<file path="src/rtl/bp_pkg.sv">
// Shared types and counter helpers for the gshare direction predictor.
package bp_pkg;

  typedef enum logic {
    INIT = 1'b0,
    RUN  = 1'b1
  } bp_state_e;

  // Helpers work on a wide container; callers cast down to their CTR_W.
  localparam int CTR_MAX_W = 8;
  typedef logic [CTR_MAX_W-1:0] ctr_t;

  function automatic ctr_t ctr_init(input int ctr_w);
    return ctr_t'((1 << (ctr_w - 1)) - 1);
  endfunction

  function automatic ctr_t sat_step(input ctr_t ctr, input logic up, input int ctr_w);
    ctr_t max_v;
    max_v = ctr_t'((1 << ctr_w) - 1);
    if (up) begin
      return (ctr == max_v) ? ctr : ctr + 1'b1;
    end
    return (ctr == '0) ? ctr : ctr - 1'b1;
  endfunction

endpackage

</file>
<file path="src/rtl/gshare_predictor_if.sv">
// Predict (IF) and train (EX) port bundle of the gshare predictor.
interface gshare_predictor_if #(
  parameter int IDX_W    = 8,
  parameter int HIST_LEN = 8
);
  logic                pred_valid;
  logic [31:0]         pred_pc;
  logic                pred_taken;
  logic [IDX_W-1:0]    pred_idx;
  logic [HIST_LEN-1:0] pred_ghr;
  logic                upd_valid;
  logic [IDX_W-1:0]    upd_idx;
  logic [HIST_LEN-1:0] upd_ghr;
  logic                upd_taken;
  logic                upd_mispredict;

  modport master (
    output pred_valid, pred_pc, upd_valid, upd_idx, upd_ghr, upd_taken, upd_mispredict,
    input  pred_taken, pred_idx, pred_ghr
  );

  modport slave (
    input  pred_valid, pred_pc, upd_valid, upd_idx, upd_ghr, upd_taken, upd_mispredict,
    output pred_taken, pred_idx, pred_ghr
  );
endinterface

</file>
<file path="src/rtl/bp_sat_ctr.sv">
// Combinational CTR_W-bit saturating increment/decrement.
module bp_sat_ctr
  import bp_pkg::*;
#(
  parameter int CTR_W = 2
) (
  input  logic [CTR_W-1:0] ctr_i,
  input  logic             up_i,
  output logic [CTR_W-1:0] ctr_o
);

  assign ctr_o = CTR_W'(sat_step(ctr_t'(ctr_i), up_i, CTR_W));

endmodule

</file>
<file path="src/rtl/gshare_predictor.sv">
// gshare direction predictor: PC^GHR indexed counter table, speculative GHR with repair.
// Optional performance counters are built when GSHARE_PERF_CNT_EN is defined.
module gshare_predictor
  import bp_pkg::*;
#(
  parameter int IDX_W    = 8,
  parameter int HIST_LEN = 8,
  parameter int CTR_W    = 2,
  parameter int PERF_W   = 16
) (
  input  logic              clk,
  input  logic              rst_n,
  output logic              init_done,
  gshare_predictor_if.slave bp,
  output logic [PERF_W-1:0] perf_preds,
  output logic [PERF_W-1:0] perf_correct
);

  localparam int              DEPTH    = 2 ** IDX_W;
  localparam logic [CTR_W-1:0] CTR_INIT = CTR_W'(ctr_init(CTR_W));

  bp_state_e           state_q;
  logic [IDX_W-1:0]    init_ptr_q;
  logic                init_done_q;
  logic [HIST_LEN-1:0] ghr_q, ghr_d;
  logic [CTR_W-1:0]    table_q [DEPTH];

  logic [IDX_W-1:0]    idx;
  logic [CTR_W-1:0]    rd_ctr;
  logic [CTR_W-1:0]    upd_next;
  logic                run;
  logic                unused_pc;

  assign run       = (state_q == RUN);
  assign unused_pc = ^{bp.pred_pc[31:IDX_W+2], bp.pred_pc[1:0]};

  // Lookup: same-cycle read, so a colliding update is seen only next cycle.
  assign idx           = bp.pred_pc[IDX_W+1:2] ^ IDX_W'(ghr_q);
  assign rd_ctr        = table_q[idx];
  assign bp.pred_idx   = idx;
  assign bp.pred_ghr   = ghr_q;
  assign bp.pred_taken = run & rd_ctr[CTR_W-1];
  assign init_done     = init_done_q;

  bp_sat_ctr #(.CTR_W(CTR_W)) u_sat (
    .ctr_i (table_q[bp.upd_idx]),
    .up_i  (bp.upd_taken),
    .ctr_o (upd_next)
  );

  // A mispredict repair wins: a same-cycle fetch is already on the wrong path.
  always_comb begin
    ghr_d = ghr_q;
    if (run) begin
      if (bp.upd_valid && bp.upd_mispredict) begin
        ghr_d = HIST_LEN'({bp.upd_ghr, bp.upd_taken});
      end else if (bp.pred_valid) begin
        ghr_d = HIST_LEN'({ghr_q, bp.pred_taken});
      end
    end
  end

  always_ff @(posedge clk or negedge rst_n) begin
    if (!rst_n) begin
      state_q     <= INIT;
      init_ptr_q  <= '0;
      init_done_q <= 1'b0;
      ghr_q       <= '0;
    end else begin
      ghr_q <= ghr_d;
      case (state_q)
        INIT: begin
          init_ptr_q <= init_ptr_q + 1'b1;
          if (init_ptr_q == IDX_W'(DEPTH - 1)) begin
            state_q     <= RUN;
            init_done_q <= 1'b1;
          end
        end
        RUN:     state_q <= RUN;
        default: state_q <= INIT;
      endcase
    end
  end

  always_ff @(posedge clk) begin
    if (!run) begin
      table_q[init_ptr_q] <= CTR_INIT;
    end else if (bp.upd_valid) begin
      table_q[bp.upd_idx] <= upd_next;
    end
  end

`ifdef GSHARE_PERF_CNT_EN
  logic [PERF_W-1:0] preds_q, correct_q;

  always_ff @(posedge clk or negedge rst_n) begin
    if (!rst_n) begin
      preds_q   <= '0;
      correct_q <= '0;
    end else if (run && bp.upd_valid) begin
      preds_q <= preds_q + 1'b1;
      if (!bp.upd_mispredict) correct_q <= correct_q + 1'b1;
    end
  end

  assign perf_preds   = preds_q;
  assign perf_correct = correct_q;
`else
  assign perf_preds   = '0;
  assign perf_correct = '0;
`endif

endmodule

</file>
<file path="src/flat_wrapper.sv">
// flat-port wrapper written by rule: the top's interface ports become plain ports
module gshare_predictor_flat import bp_pkg::*;
#(
  parameter int IDX_W    = 8,
  parameter int HIST_LEN = 8,
  parameter int CTR_W    = 2,
  parameter int PERF_W   = 16
)
  (clk, rst_n, init_done, perf_preds, perf_correct, bp_pred_valid, bp_pred_pc, bp_upd_valid, bp_upd_idx, bp_upd_ghr, bp_upd_taken, bp_upd_mispredict, bp_pred_taken, bp_pred_idx, bp_pred_ghr);
  gshare_predictor_if #(.IDX_W(IDX_W), .HIST_LEN(HIST_LEN)) bp_i ();
  input  logic clk;
  input  logic rst_n;
  output logic init_done;
  output logic [PERF_W-1:0] perf_preds;
  output logic [PERF_W-1:0] perf_correct;
  input wire logic [$bits(bp_i.pred_valid)-1:0] bp_pred_valid;
  input wire logic [$bits(bp_i.pred_pc)-1:0] bp_pred_pc;
  input wire logic [$bits(bp_i.upd_valid)-1:0] bp_upd_valid;
  input wire logic [$bits(bp_i.upd_idx)-1:0] bp_upd_idx;
  input wire logic [$bits(bp_i.upd_ghr)-1:0] bp_upd_ghr;
  input wire logic [$bits(bp_i.upd_taken)-1:0] bp_upd_taken;
  input wire logic [$bits(bp_i.upd_mispredict)-1:0] bp_upd_mispredict;
  output wire logic [$bits(bp_i.pred_taken)-1:0] bp_pred_taken;
  output wire logic [$bits(bp_i.pred_idx)-1:0] bp_pred_idx;
  output wire logic [$bits(bp_i.pred_ghr)-1:0] bp_pred_ghr;
  assign bp_i.pred_valid = bp_pred_valid;
  assign bp_i.pred_pc = bp_pred_pc;
  assign bp_i.upd_valid = bp_upd_valid;
  assign bp_i.upd_idx = bp_upd_idx;
  assign bp_i.upd_ghr = bp_upd_ghr;
  assign bp_i.upd_taken = bp_upd_taken;
  assign bp_i.upd_mispredict = bp_upd_mispredict;
  assign bp_pred_taken = bp_i.pred_taken;
  assign bp_pred_idx = bp_i.pred_idx;
  assign bp_pred_ghr = bp_i.pred_ghr;
  gshare_predictor #(.IDX_W(IDX_W), .HIST_LEN(HIST_LEN), .CTR_W(CTR_W), .PERF_W(PERF_W)) u_core (.clk(clk), .rst_n(rst_n), .init_done(init_done), .bp(bp_i), .perf_preds(perf_preds), .perf_correct(perf_correct));
endmodule
</file>
<file path="config.mk">
export PLATFORM = ihp-sg13g2
export DESIGN_NAME = gshare_predictor_flat
export DESIGN_NICKNAME = d
export VERILOG_FILES = /design/src/rtl/bp_pkg.sv /design/src/rtl/gshare_predictor_if.sv /design/src/rtl/bp_sat_ctr.sv /design/src/rtl/gshare_predictor.sv /design/src/flat_wrapper.sv
export SDC_FILE = /design/constraint.sdc
export NUM_CORES = 1
export LEC_CHECK = 0
export BUFFER_PORTS_ARGS = -buffer_cell sg13g2_buf_2
export CAP_MARGIN = 20
export CORE_ASPECT_RATIO = 1.1
export CORE_MARGIN = 20
export CORE_UTILIZATION = 30
export CTS_CLUSTER_DIAMETER = 60
export DETAILED_ROUTE_END_ITERATION = 7
export MAX_ROUTING_LAYER = Metal4
export PLACE_DENSITY = 0.51
export SYNTH_ARGS = -nofsm -noshare
export SYNTH_HDL_FRONTEND = slang
export SYNTH_SLANG_ARGS = --single-unit
</file>
<file path="constraint.sdc">
create_clock -name clk -period 2.55 [get_ports clk]
set_clock_uncertainty 0.05 [all_clocks]
set_input_delay 0.255 -clock clk [delete_from_list [all_inputs] [get_ports clk]]
set_output_delay 0.255 -clock clk [all_outputs]
set_load 0.02 [all_outputs]
</file>
After elaboration in Yosys (flattened, before gate mapping)
Memories as Yosys holds them, arrays and structs flattened. Cells that the tools add are included. W data, S select, Z words.

Reduce and logical (&&, ||, !) cells: 6. Mux-type cells: 16. Add/subtract/negate cells: 3. Bitwise operators: 3. Equal/unequal tests: 2.

Operators by type and width (count): $mux W8 (3); $mux W2 (5); $add A8 B1 Y8 const B (1); $eq A8 B8 Y1 const B (1); $xor A8 B8 Y8 (1); $mux W1 (7); $reduce_and A2 Y1 (2); $add A2 B1 Y2 const B (1); $eq A2 B2 Y1 const B (1); $logic_not A2 Y1 (1); $pmux W1 S2 (1); $reduce_bool A2 Y1 (1); $reduce_or A2 Y1 (1); $sub A2 B1 Y2 const B (1); $and A1 B1 Y1 (1); $logic_and A1 B1 Y1 (1); $not A1 Y1 (1).

Memories: 1. Input bits: 54. Memory bits (writable): 512. Bits in registers: 18. Logic and storage cells: 35. Output and inout port bits: 50.

Memories: u_core.table_q (depth 256, width 2, rd ports 2, clocked after Yosys merged registers in 0, wr ports 1, line gshare_predictor.sv:26) `logic [CTR_W-1:0] table_q [DEPTH];`.

Depth between registers and ports, before layout
Gate-level depths: netlist of the first run. An unclocked memory read counts as a cell.

Depth in word-level cells: 6. Depth in mapped cells: 17. Depth with buffers taken out: 10.

By module
Synthesis of the first run repeated with hierarchy kept, for this count alone.

Cell total of the unflattened synthesis: 2110. Area total of the unflattened synthesis: 51786.0 sq um.

By module, submodules not included: gshare_predictor (sequential area each 25964.1 sq um, area each 51731.6 sq um, instances 1, cells an instance 2104); bp_sat_ctr (sequential area each 0.0 sq um, area each 54.4 sq um, instances 1, cells an instance 6).

Worst setup path after synthesis of the first run
Ideal clock, no wire load.

Path type: input to register. Start point: input bp_upd_idx[1]. End point: memory u_core.table_q[119][0]. Required time: 2382 ps. Arrival: 1889 ps. Cell stages on the path: 14. Slack: 493 ps. Library setup time: 118 ps. Path buffers: 5. Path through: buf_8 > buf_4 > mux4_1 > mux4_1 > a22oi_1 > nor2_1 > or4_1 > a21o_1 > o21ai_1 > a21o_2 > buf_8 > buf_16 > buf_16 > mux2_1.

Word-level cells in the longest chain between the ends: 6. Elaborated cells on any way between the ends: 11. Those cells by class: add/sub (2); eq/ne (1); mux (6); reduce/logical (1); memory (1).

RTL lines: start: declaration (line flat_wrapper.sv:19) `input wire logic [$bits(bp_i.upd_idx)-1:0] bp_upd_idx;`; $mem_v2 Z256 W2; $add A2 B1 Y2 or $eq A2 B2 Y1 (tied branches) (line bp_pkg.sv:21) `return (ctr == max_v) ? ctr : ctr + 1'b1;`; $mux W2 (line bp_pkg.sv:21); $mux W2 (line bp_pkg.sv:20) `if (up) begin`; $mux W2 (line bp_pkg.sv:23) `return (ctr == '0) ? ctr : ctr - 1'b1;`; $mux W2 (no line); end: declaration (line gshare_predictor.sv:26).

Parallel ways exist; a longest one is shown, timed or not. The select of a mux whose other input is x is not followed.

Worst setup path in the final report of the first run
Start point: register u_core.ghr_q[1], in the netlist u_core.bp.pred_ghr[1]. End point: output bp_pred_taken.

Word-level cells in the longest chain between the ends: 3.

RTL lines: start: declaration (line gshare_predictor.sv:25) `logic [HIST_LEN-1:0] ghr_q, ghr_d;`; start signal: assignment (line gshare_predictor.sv:70) `ghr_q <= ghr_d;`; $xor A8 B8 Y8 (line gshare_predictor.sv:38) `assign idx = bp.pred_pc[IDX_W+1:2] ^ IDX_W'(ghr_q);`; $mem_v2 Z256 W2; $and A1 B1 Y1 (line gshare_predictor.sv:42) `assign bp.pred_taken = run & rd_ctr[CTR_W-1];`; end: declaration (line flat_wrapper.sv:23) `output wire logic [$bits(bp_i.pred_taken)-1:0] bp_pred_taken;`.

No other way between the ends.

==> results of run 1 <==
[cells in the final DEF, fill, tap and decap left out, types with 11 or more instances in the layout]
cell / count
mux2_1: 565
dfrbpq_1: 527
tiehi: 512
nor2_1: 238
mux4_1: 206
buf_1: 177
buf_16: 133
buf_2: 112
buf_8: 85
nand2_1: 71
buf_4: 57
inv_1: 37
or2_1: 35
tielo: 32
o21ai_1: 25
nand2b_1: 23
a22oi_1: 23
nand3_1: 22
nor3_1: 20
inv_2: 14
xnor2_1: 12
nor2b_1: 11
a21oi_1: 11
[cells by family after synthesis]
group,count (synthesis)
muxes,775
DFF,530
other,2
buffers and inverters,284
xor gates and xnor gates,16
and+or+nand+nor,462
AOI/OAI and AO/OA,78
[layout make-up]
class                   instances  area share
flip-flops and latches        530      0.4021
multi-input cells            1331      0.3572
repair buffers                438     0.08732
clock buffers                 127     0.08583
tie cells                     544     0.06113
clock inverters                31    0.003680
inverters                      30    0.002697
[per-stage QoR]
step,cell area [um^2],hold WS (ns)
final,64580,0.1338
after global routing,64580,0.003319
after CTS,64380,0.02350
after detailed placement,58240,0.2283
after global placement,58240,0.2272
after floorplan,57140,0.2485
[worst max-delay path: cells and delay by family, from the launching register on]
family,cells,cell delay (ns)
multiplexers,3,0.61
AND/OR/NAND/NOR,3,0.42
buffers and inverters,3,0.41
flip-flops,1,0.22
XOR/XNOR,1,0.17
[path summary, 6_finish.rpt]
path                       cells after the start                endpoint                  start  slack, ns
max in group asynchronous                      3   u_core.bp.pred_ghr[7]                  rst_n       1.60
min in group asynchronous                      2              u_core.run                  rst_n       0.45
min reg2reg                                    1        u_core.init_done       u_core.init_done       0.23
max reg2reg                                    8  u_core.table_q[197][0]             u_core.run       0.23
max                                           10           bp_pred_taken  u_core.bp.pred_ghr[1]       0.05
min                                            5   u_core.bp.pred_ghr[5]          bp_upd_ghr[4]       0.13
[routing by layer]
metal | part of all wire | wire length (um) | GRT usage
Metal5 | 0 | 0 | -
Metal4 | 0.025 | 3262 | 0.002424
Metal3 | 0.44 | 56920 | 0.1251
Metal2 | 0.53 | 68030 | 0.1890
[power by group]
group          internal [mW]  switching [mW]  total [mW]
logic                  0.518           0.434       0.953
registers               11.1               0        11.1
clock network           7.00            3.08        10.1
total                   18.7            3.52        22.2
[state kept, by name, summed over array words and instances, names as in the netlist]
register	count
u_core.bp.pred_ghr	8
u_core.run	1
u_core.init_ptr_q	8
u_core.init_done	1
u_core.table_q	512
[what timing repair did]
| action | CTS | global route |
|---|---|---|
| endpoints found under the hold margin | 0 | 1 |
| pin swaps | 8 | 10 |
| hold buffers | 0 | 1 |
| setup buffers | 7 | 6 |
| gates resized for setup | 36 | 18 |
| endpoints found under the setup margin | 1 | 13 |
==> summary.md, run 1 <==
| Metric | Value |
|---|---|
| Grt total ovfl | `0` |
| Post-route insts no fill | `3031` |
| CP max stage cell | `mux4_1` |
| Routed Antenna Nets | `0` |
| Setup WS pre-CTS | `-0.2186 ns` |
| Clock Sinks | `530` |
| Sequential Area | `25970 um^2` |
| Top post-synthesis cells by area | `dfrbpq_1 49%, mux2_1 19%, mux4_1 15%, nor2_1 3.3%, buf_16 2.6%` |
| Syn Std Cell Area | `53210 um^2` |
| Post-synthesis simple-gate area fraction | `0.07062` |
| RSZ-0062 raised after global routing | `true` |
| Largest net degree at the start of global routing | `17` |
| CP arrival | `2.20 ns` |
| Diodes inserted | `0` |
| Tcrit/Tclk final | `0.9811` |
| Min cycle time layout | `2.502 ns` |
| Setup WS post-layout | `0.04823 ns` |
| Die W | `441.6 um` |
| Failing checks | `max-fanout violations` |
| Syn Area/Cell | `24.78 um^2` |
| DR pass1 iterations | `5` |
| Tap Count | `0` |
| TritonCTS clock tree | `built` |
| Initial antenna violation count | `0` |
| Tightest Pin Transition | `0.5146 ns` |
| Via count of the first global-routing pass | `20.63k` |
| Final GP Congestion | `0.6000` |
| Synth Flop Type | `dfrbpq_1` |
| Sequential share of the synthesized area | `0.4880` |
| Nets@finish | `3028` |
| Largest family of logic cells by synthesized area | `multiplexers` |
| Syn Inst Count | `2147` |
| Inserted Clock Buffers | `99` |
| Critical path class | `reg2out` |
| Slew margin rel. | `0.7947` |
| Mux contribution to synthesized area | `0.3415` |
| Leakage power | `7423 nW` |
| Status | `complete, but fails checks` |
| Total chip power | `22.19 mW` |
| Post-layout util | `0.3671` |
| Die area | `212700 um^2` |
| Die height | `481.7 um` |
| Hpwl dp | `98020 um` |
| Max-fanout violation count | `1` |
| Synth unique cells | `40` |
| Critical Path Start Type | `flop` |
| Total Neg Setup Slack | `0 ns` |
| Area delta synth->final | `21.37%` |
| Area of the multi-input gates | `23070 um^2` |
| VDD IR max | `0.007773 V` |
| Post-synthesis xor/xnor area fraction | `0.004365` |
| Clock-pin transition on the worst setup and hold timing paths | `0.03 ns` |
| Row count | `116` |
| Port Buffers | `46` |
| Post-synth top area share | `0.4880` |
| Worst-skew pair later-pin latency | `0.37 ns` |
| Initial core utilization | `0.3024` |
| Placed insts | `2859` |
| Flops & latches, synth | `530` |
| DR iter-0 viols | `1023` |
| Setup violations, final | `0` |
| Share of layout cells above drive strength 1 | `0.1429` |
| Slew Viols, Final | `0` |
| GRT Util Overall | `0.1071` |
| PD cells | `343.6 nW/um^2` |
| Post-synthesis compound-gate area fraction | `0.01577` |
| Post-synth top cells | `569 x mux2_1, 530 x dfrbpq_1, 239 x nor2_1, 206 x mux4_1, 117 x buf_1` |
| CP Max Fanout | `7` |
| FMAX | `399.7 MHz` |
| H-tree depth | `4` |
| Maxcap violations | `0` |
| Drt via density | `6.292` |
| Fillers | `10.63k` |
| Boundary Pins | `104` |
| First-pass GRT wire length | `181300 um` |
| Routed len/inst | `42.30 um` |
| Core Footprint | `176000 um^2` |
| Critical path data required time | `2.25 ns` |
| Syn. warnings | `1` |
| Cell taking the most area after synthesis | `dfrbpq_1` |
| Top-count cell post-synth | `mux2_1` |
| Clock Path Buffers | `3` |
| Remaining DRCs | `0` |
| Post-Route WL | `128200 um` |
| Root buffer cell | `buf_16` |
| Cells along the critical path | `xor2_1, buf_8, buf_4, mux4_1, mux4_1, mux2_2, nor3_1, nor4_2, and3_2, buf_8` |
| Final Hold Fails | `0` |
| Worst Hold Class | `in2reg` |
| Crit. End Element | `primary output` |
| Routed vias | `19.07k` |
| Highest cell delay on the worst timing path | `0.25 ns` |
Power figures use the tool's default switching activity.
==> inputs of run 2 (changes only) <==
--- a/config.mk
+++ b/config.mk
@@ -9,11 +9,11 @@
 export CAP_MARGIN = 20
 export CORE_ASPECT_RATIO = 1.1
 export CORE_MARGIN = 20
-export CORE_UTILIZATION = 30
+export CORE_UTILIZATION = 60
 export CTS_CLUSTER_DIAMETER = 60
 export DETAILED_ROUTE_END_ITERATION = 7
 export MAX_ROUTING_LAYER = Metal4
-export PLACE_DENSITY = 0.51
+export PLACE_DENSITY = 0.86
 export SYNTH_ARGS = -nofsm -noshare
 export SYNTH_HDL_FRONTEND = slang
 export SYNTH_SLANG_ARGS = --single-unit
==> run 2 against run 1 <==
Compared with the run above: the flow still finishes with violations (max-fanout violations); maximum frequency rose by 2.2%; critical path depth rose by 5; die area fell by 46%; final cell count fell by 3.8%; largest power group unchanged.
==> summary.md, run 2 (synthesis results as in run 1) <==
| Metric | Value |
|---|---|
| Status | `complete, but fails checks (unchanged)` |
| Failing checks | `max-fanout violations (unchanged)` |
| Routed vias | `20.24k (was 19.07k)` |
| H-tree depth | `4 (unchanged)` |
| Tcrit/Tclk final | `0.9602 (was 0.9811)` |
| Most common cell after layout, fill and taps aside | `mux2_1 (unchanged)` |
| Largest register FFs | `512 (unchanged)` |
| WL Metal2 | `59660 um (was 68030 um)` |
| Leakage power | `2057 nW (was 7423 nW)` |
| Setup WS pre-CTS | `-0.1371 ns (was -0.2186 ns)` |
| R2r setup slk | `0.38 ns (was 0.23 ns)` |
| FMAX | `408.4 MHz (was 399.7 MHz)` |
| CP arrival | `2.60 ns (was 2.20 ns)` |
| Row count | `81 (was 116)` |
| Root buffer cell | `buf_16 (unchanged)` |
| Critical path data required time | `2.70 ns (was 2.25 ns)` |
| Clock Sinks | `530 (unchanged)` |
| Via count of the first global-routing pass | `20.45k (was 20.63k)` |
| Cells along the critical path | `buf_2, buf_1, buf_2, mux4_1, mux2_1, o21ai_1, o21ai_1, or3_1, a21o_1, o21ai_1, a21o_2, buf_8, buf_8, buf_2, mux2_1 (was xor2_1, buf_8, buf_4, mux4_1, mux4_1, mux2_2, nor3_1, nor4_2, and3_2, buf_8)` |
| Routed len/inst | `40.38 um (was 42.30 um)` |
| Remaining DRCs | `0 (unchanged)` |
| DR pass1 iterations | `5 (unchanged)` |
| Post-Route WL | `117800 um (was 128200 um)` |
| Max-fanout violation count | `1 (unchanged)` |
| Tightest Pin Transition | `0.5215 ns (was 0.5146 ns)` |
| Initial core utilization | `0.6126 (was 0.3024)` |
| Nets@finish | `2954 (was 3028)` |
| Hpwl dp | `85760 um (was 98020 um)` |
| Setup WS post-layout | `0.1014 ns (was 0.04823 ns)` |
| Clock Path Buffers | `3 (unchanged)` |
| Post-layout util | `0.7174 (was 0.3671)` |
| Die height | `352.3 um (was 481.7 um)` |
| First-pass GRT wire length | `170400 um (was 181300 um)` |
| Min cycle time layout | `2.449 ns (was 2.502 ns)` |
| Slew Viols, Final | `0 (unchanged)` |
| Largest net degree at the start of global routing | `17 (unchanged)` |
| Share of layout cells above drive strength 1 | `0.1193 (was 0.1429)` |
| GRT Util Overall | `0.1825 (was 0.1071)` |
| Final GP Congestion | `0.6079 (was 0.6000)` |
| Worst-skew pair later-pin latency | `0.33 ns (was 0.37 ns)` |
| Critical path class | `in2reg (was reg2out)` |
| Crit. End Element | `flop (was primary output)` |
| Tap Count | `0 (unchanged)` |
| Die W | `323.9 um (was 441.6 um)` |
| Boundary Pins | `104 (unchanged)` |
| Clock-pin transition on the worst setup and hold timing paths | `0.02 ns (was 0.03 ns)` |
| Top reg by flops | `u_core.table_q (unchanged)` |
| Routed Antenna Nets | `0 (unchanged)` |
| DR iter-0 viols | `1780 (was 1023)` |
| Highest cell delay on the worst timing path | `0.28 ns (was 0.25 ns)` |
| Setup violations, final | `0 (unchanged)` |
| Hold_buf cts | `0 (unchanged)` |
| Top delay family on crit path | `buffers and inverters (was multiplexers)` |
| PD cells | `325.2 nW/um^2 (was 343.6 nW/um^2)` |
| Slew margin rel. | `0.7920 (was 0.7947)` |
| Die area | `114100 um^2 (was 212700 um^2)` |
| CP max stage cell | `buf_1 (was mux4_1)` |
| Metal4 Wirelength | `8807 um (was 3262 um)` |
| Worst path bufs/invs | `6 (was 3)` |
| Initial antenna violation count | `0 (unchanged)` |
| Detail Route Metal3 WL | `49300 um (was 56920 um)` |
| Port Buffers | `46 (unchanged)` |
| Critical Path Start Type | `primary input (was flop)` |
| Drt via density | `6.940 (was 6.292)` |
| Total chip power | `20.27 mW (was 22.19 mW)` |
| VDD IR max | `0.006616 V (was 0.007773 V)` |
| CP Max Fanout | `8 (was 7)` |
| Most frequent cells in the layout | `568 x mux2_1, 527 x dfrbpq_1, 512 x tiehi (was 565 x mux2_1, 527 x dfrbpq_1, 512 x tiehi)` |
| Grt total ovfl | `0 (unchanged)` |
| Final Hold Fails | `0 (unchanged)` |
| Core Footprint | `86860 um^2 (was 176000 um^2)` |
| Worst Hold Class | `in2async (was in2reg)` |
| Maxcap violations | `0 (unchanged)` |
| Diodes inserted | `0 (unchanged)` |
| Area delta synth->final | `17.11% (was 21.37%)` |
| TritonCTS clock tree | `built (unchanged)` |
| Inserted Clock Buffers | `85 (was 99)` |
run 2: cell types whose count changed in the layout (fill, tap and decap cells not counted), sizes merged:
| cell | change |
|---|---|
| inv | -25 |
| dlygate4sd3 | -1 |
| buf | -88 |
run 2: where the power goes:
| part | total [mW] | internal (mW) | switching [mW] |
|---|---|---|---|
| clock | 8.23 | 5.56 | 2.67 |
| sequential | 11.1 | 11.1 | 0 |
| combinational | 0.893 | 0.472 | 0.420 |
run 2: timing repair:
item,4_1_cts,5_1_grt
setup buffers,4,0
hold endpoints to repair,0,0
endpoints found under the setup margin,1,1
resized for setup,20,13
pin swaps,4,3
run 2: metal layers:
layer   share of wire  GRT usage
Metal2           0.51     0.3353
Metal3           0.42     0.1981
Metal4          0.075    0.01018
Metal5              0          -
run 2: final cells by class:
cell class,count,area (um^2)
Clock buffer,98,4424
Clock inverter,6,41.73
Fill cell,3235,24540
Inverter,30,172.4
Multi-Input combinational cell,1331,23030
Sequential cell,530,25970
Tie cell,544,3948
Timing Repair Buffer,378,4728
run 2: path summary, 6_finish.rpt:
check	from	to	cells past startpoint
worst max-delay path	bp_upd_idx[0]	u_core.table_q[129][0]	15
worst max register to register	u_core.table_q[207][1]	u_core.table_q[212][1]	12
worst min-delay path	rst_n	u_core.run	1
worst min register to register	u_core.init_done	u_core.init_done	1
min in group clk	bp_upd_ghr[0]	u_core.bp.pred_ghr[1]	5
max in group asynchronous	rst_n	u_core.init_ptr_q[2]	2
run 2: worst register-to-register path, delay by kind of cell (launching register included):
family	cells	stage delay, ns
multiplexers	2	0.28
flip-flops	1	0.20
buffers and inverters	3	0.35
AND/OR/NAND/NOR	2	0.38
AO/OA/AOI/OAI	5	0.79
run 2: per-stage QoR:
step	hold WS [ns]	instance area, um^2	setup TNS [ns]	std cells
2_1_floorplan	0.2485	57140	0	2689
6_report	0.09187	62310	0	2917
3_5_place_dp	0.2317	57600	-27.40	2809
4_1_cts	0.02162	62210	0	2917
5_1_grt	0.02964	62310	-0.01914	2917
3_3_place_gp	0.2311	57600	-12.80	2809
==> inputs of run 3 (changes only) <==
--- a/config.mk
+++ b/config.mk
@@ -7,13 +7,15 @@
 export LEC_CHECK = 0
 export BUFFER_PORTS_ARGS = -buffer_cell sg13g2_buf_2
 export CAP_MARGIN = 20
+export CELL_PAD_IN_SITES_DETAIL_PLACEMENT = 2
+export CELL_PAD_IN_SITES_GLOBAL_PLACEMENT = 2
 export CORE_ASPECT_RATIO = 1.1
 export CORE_MARGIN = 20
-export CORE_UTILIZATION = 60
+export CORE_UTILIZATION = 47
 export CTS_CLUSTER_DIAMETER = 60
 export DETAILED_ROUTE_END_ITERATION = 7
 export MAX_ROUTING_LAYER = Metal4
-export PLACE_DENSITY = 0.86
+export PLACE_DENSITY = 0.88
 export SYNTH_ARGS = -nofsm -noshare
 export SYNTH_HDL_FRONTEND = slang
 export SYNTH_SLANG_ARGS = --single-unit
==> run 3 against run 2 <==
Compared with the run above: the flow finishes with violations (max-fanout violations, negative setup slack); non-clock buffer count is 68 higher; total power up 4.8%; utilization shrank 14 points; via count up 19%; wire length increased by 59%; die area is 24% higher; largest cell class unchanged; largest power group unchanged.
==> summary.md, run 3 (synthesis results as in run 1) <==
| Metric | Value |
|---|---|
| VDD IR max | `0.005640 V (was 0.006616 V)` |
| Worst Min Path Start | `bp_upd_taken` |
| Cell count of the worst hold path | `4` |
| Die area | `141800 um^2 (was 114100 um^2)` |
| Worst-skew pair later-pin latency | `0.36 ns (was 0.33 ns)` |
| CP Max Fanout | `8 (unchanged)` |
| Total chip power | `21.24 mW (was 20.27 mW)` |
| Min cycle time layout | `2.868 ns (was 2.449 ns)` |
| Post-layout util | `0.5782 (was 0.7174)` |
| Critical Path Start Type | `primary input (unchanged)` |
| Port Buffers | `46 (unchanged)` |
| Final Hold Fails | `0 (unchanged)` |
| Root buffer cell | `buf_16 (unchanged)` |
| Tightest Pin Transition | `0.5766 ns (was 0.5215 ns)` |
| TritonCTS clock tree | `built (unchanged)` |
| Hold Path Sink | `u_core.bp.pred_ghr[0]` |
| Tcrit/Tclk final | `1.125 (was 0.9602)` |
| Most frequent cells in the layout | `566 x mux2_1, 513 x dfrbpq_1, 512 x tiehi (was 568 x mux2_1, 527 x dfrbpq_1, 512 x tiehi)` |
| Die W | `360.8 um (was 323.9 um)` |
| Cells along the critical path | `buf_4, buf_1, and2_1, buf_8, buf_2, a22oi_1, a22oi_1, o21ai_1, a221oi_1, a22oi_1, buf_1, o21ai_1, a21o_2, buf_16, buf_2, buf_16, buf_2, mux2_1 (was buf_2, buf_1, buf_2, mux4_1, mux2_1, o21ai_1, o21ai_1, or3_1, a21o_1, o21ai_1, a21o_2, buf_8, buf_8, buf_2, mux2_1)` |
| GRT Util Overall | `0.2127 (was 0.1825)` |
| FMAX | `348.7 MHz (was 408.4 MHz)` |
| Leakage power | `3424 nW (was 2057 nW)` |
| CP max stage cell | `a221oi_1 (was buf_1)` |
| Tap Count | `0 (unchanged)` |
| Via count of the first global-routing pass | `23.41k (was 20.45k)` |
| Routed vias | `24.17k (was 20.24k)` |
| Diodes inserted | `0 (unchanged)` |
| H-tree depth | `4 (unchanged)` |
| First-pass GRT wire length | `236900 um (was 170400 um)` |
| Routed Antenna Nets | `0 (unchanged)` |
| Slew margin rel. | `0.7701 (was 0.7920)` |
| Drt via density | `8.032 (was 6.940)` |
| Initial antenna violation count | `0 (unchanged)` |
| Nets@finish | `3029 (was 2954)` |
| DR pass1 iterations | `7 (was 5)` |
| R2r endpoint | `u_core.table_q[38][0] (was u_core.table_q[212][1])` |
| Hpwl dp | `102400 um (was 85760 um)` |
| DR iter-0 viols | `2756 (was 1780)` |
| Core Footprint | `111500 um^2 (was 86860 um^2)` |
| Most common cell after layout, fill and taps aside | `mux2_1 (unchanged)` |
| Boundary Pins | `104 (unchanged)` |
| Critical path class | `in2reg (unchanged)` |
| Maxcap violations | `0 (unchanged)` |
| Worst Hold Class | `in2reg (was in2async)` |
| Remaining DRCs | `0 (unchanged)` |
| Status | `complete, but fails checks (unchanged)` |
| Failing checks | `max-fanout violations, negative setup slack (was max-fanout violations)` |
| Clock Sinks | `530 (unchanged)` |
| Initial core utilization | `0.4772 (was 0.6126)` |
| Slew Viols, Final | `0 (unchanged)` |
| Clock-pin transition on the worst setup and hold timing paths | `0.03 ns (was 0.02 ns)` |
| Highest cell delay on the worst timing path | `0.37 ns (was 0.28 ns)` |
| Crit Reg-Reg Startpoint | `u_core.table_q[118][1] (was u_core.table_q[207][1])` |
| Largest net degree at the start of global routing | `17 (unchanged)` |
| Max-fanout violation count | `1 (unchanged)` |
| Area delta synth->final | `21.16% (was 17.11%)` |
| Share of layout cells above drive strength 1 | `0.1512 (was 0.1193)` |
| Clock Path Buffers | `3 (unchanged)` |
| Largest register FFs | `512 (unchanged)` |
| Row count | `92 (was 81)` |
| Top reg by flops | `u_core.table_q (unchanged)` |
| CP arrival | `3.04 ns (was 2.60 ns)` |
| Grt total ovfl | `0 (unchanged)` |
| Crit. End Element | `flop (unchanged)` |
| Routed len/inst | `62.26 um (was 40.38 um)` |
| Die height | `392.9 um (was 352.3 um)` |
| Worst hold slack | `0.1925 ns (was 0.09187 ns)` |
| Inserted Clock Buffers | `92 (was 85)` |
| Setup violations, final | `505 (was 0)` |
| Final GP Congestion | `0.6673 (was 0.6079)` |
| Critical path data required time | `2.73 ns (was 2.70 ns)` |
| PD cells | `329.5 nW/um^2 (was 325.2 nW/um^2)` |
| R2r setup slk | `-0.22 ns (was 0.38 ns)` |
| RSZ-0062 raised after global routing | `true` |
| Post-Route WL | `187400 um (was 117800 um)` |
| Setup WS post-layout | `-0.3179 ns (was 0.1014 ns)` |
| Setup WS pre-CTS | `-0.3557 ns (was -0.1371 ns)` |
| R2R cell count | `15 (was 12)` |
## run 3: cell count changes in the layout (fill, tap and decap cells not counted), moves of 5 or more
cell / previous run / this run
buf_8: 82 / 96
nor4_1: 5 / 0
buf_16: 100 / 127
buf_1: 148 / 162
inv_2: 4 / 10
nand2_1: 72 / 65
inv_4: 2 / 7
dfrbpq_2: 3 / 17
nor4_2: 4 / 9
inv_1: 30 / 36
nand2_2: 0 / 7
buf_2: 94 / 109
dfrbpq_1: 527 / 513
## run 3: worst max-delay path by stage
stage | to | cells past startpoint | slack, ns | start
3_3_place_gp | u_core.table_q[137][0] | 15 | -0.10 | bp_upd_idx[1]
6_report | u_core.table_q[38][0] | 18 | -0.32 | bp_upd_idx[1]
3_5_place_dp | u_core.table_q[217][1] | 17 | -0.36 | bp_upd_idx[0]
5_1_grt | bp_pred_taken | 13 | -0.30 | u_core.bp.pred_ghr[0]
2_1_floorplan | u_core.table_q[119][0] | 14 | 0.49 | bp_upd_idx[1]
4_1_cts | bp_pred_taken | 13 | -0.002 | u_core.bp.pred_ghr[2]
## run 3: final cells by class
type                    instances  area, um^2
clock buffers                 105        4589
multi-input cells            1331       23160
tie cells                     544        3948
fillers                      5800       47040
repair buffers                446        6430
inverters                      30       177.8
flip-flops and latches        530       25990
clock inverters                23       166.9
## run 3: what timing repair did
item / in CTS / in global routing
setup buffers: 12 / 35
gates resized for setup: 54 / 101
endpoints found under the hold margin: 0 / 2
pin swaps: 7 / 21
hold buffers: 0 / 1
endpoints found under the setup margin: 47 / 368
## run 3: report_power, final
group          switching (mW)  internal (mW)
Clock                    3.21           5.80
Combinational           0.553          0.533
Sequential                  0           11.1
## run 3: per-layer routing
| layer | routed length [um] | GRT usage | share of wire |
|---|---|---|---|
| Metal4 | 23550 | 0.03033 | 0.13 |
| Metal5 | 0 | - | 0 |
| Metal2 | 92090 | 0.3954 | 0.49 |
| Metal3 | 71720 | 0.2124 | 0.38 |
## run 3: stage by stage
stage,std cells,setup TNS (ns),area [um^2]
finish,3009,-86.66,64470
global route,3009,-73.57,64470
CTS,2977,-0.001880,63380
detailed placement,2837,-53.11,58160
global placement,2833,-16.87,58130
floorplan,2689,0,57140
## run 3: worst max-delay path, delay by kind of cell
kind / cells / cell delay (ns)
AND/OR/NAND/NOR: 1 / 0.16
multiplexers: 1 / 0.16
buffers and inverters: 9 / 1.08
AO/OA/AOI/OAI: 7 / 1.37
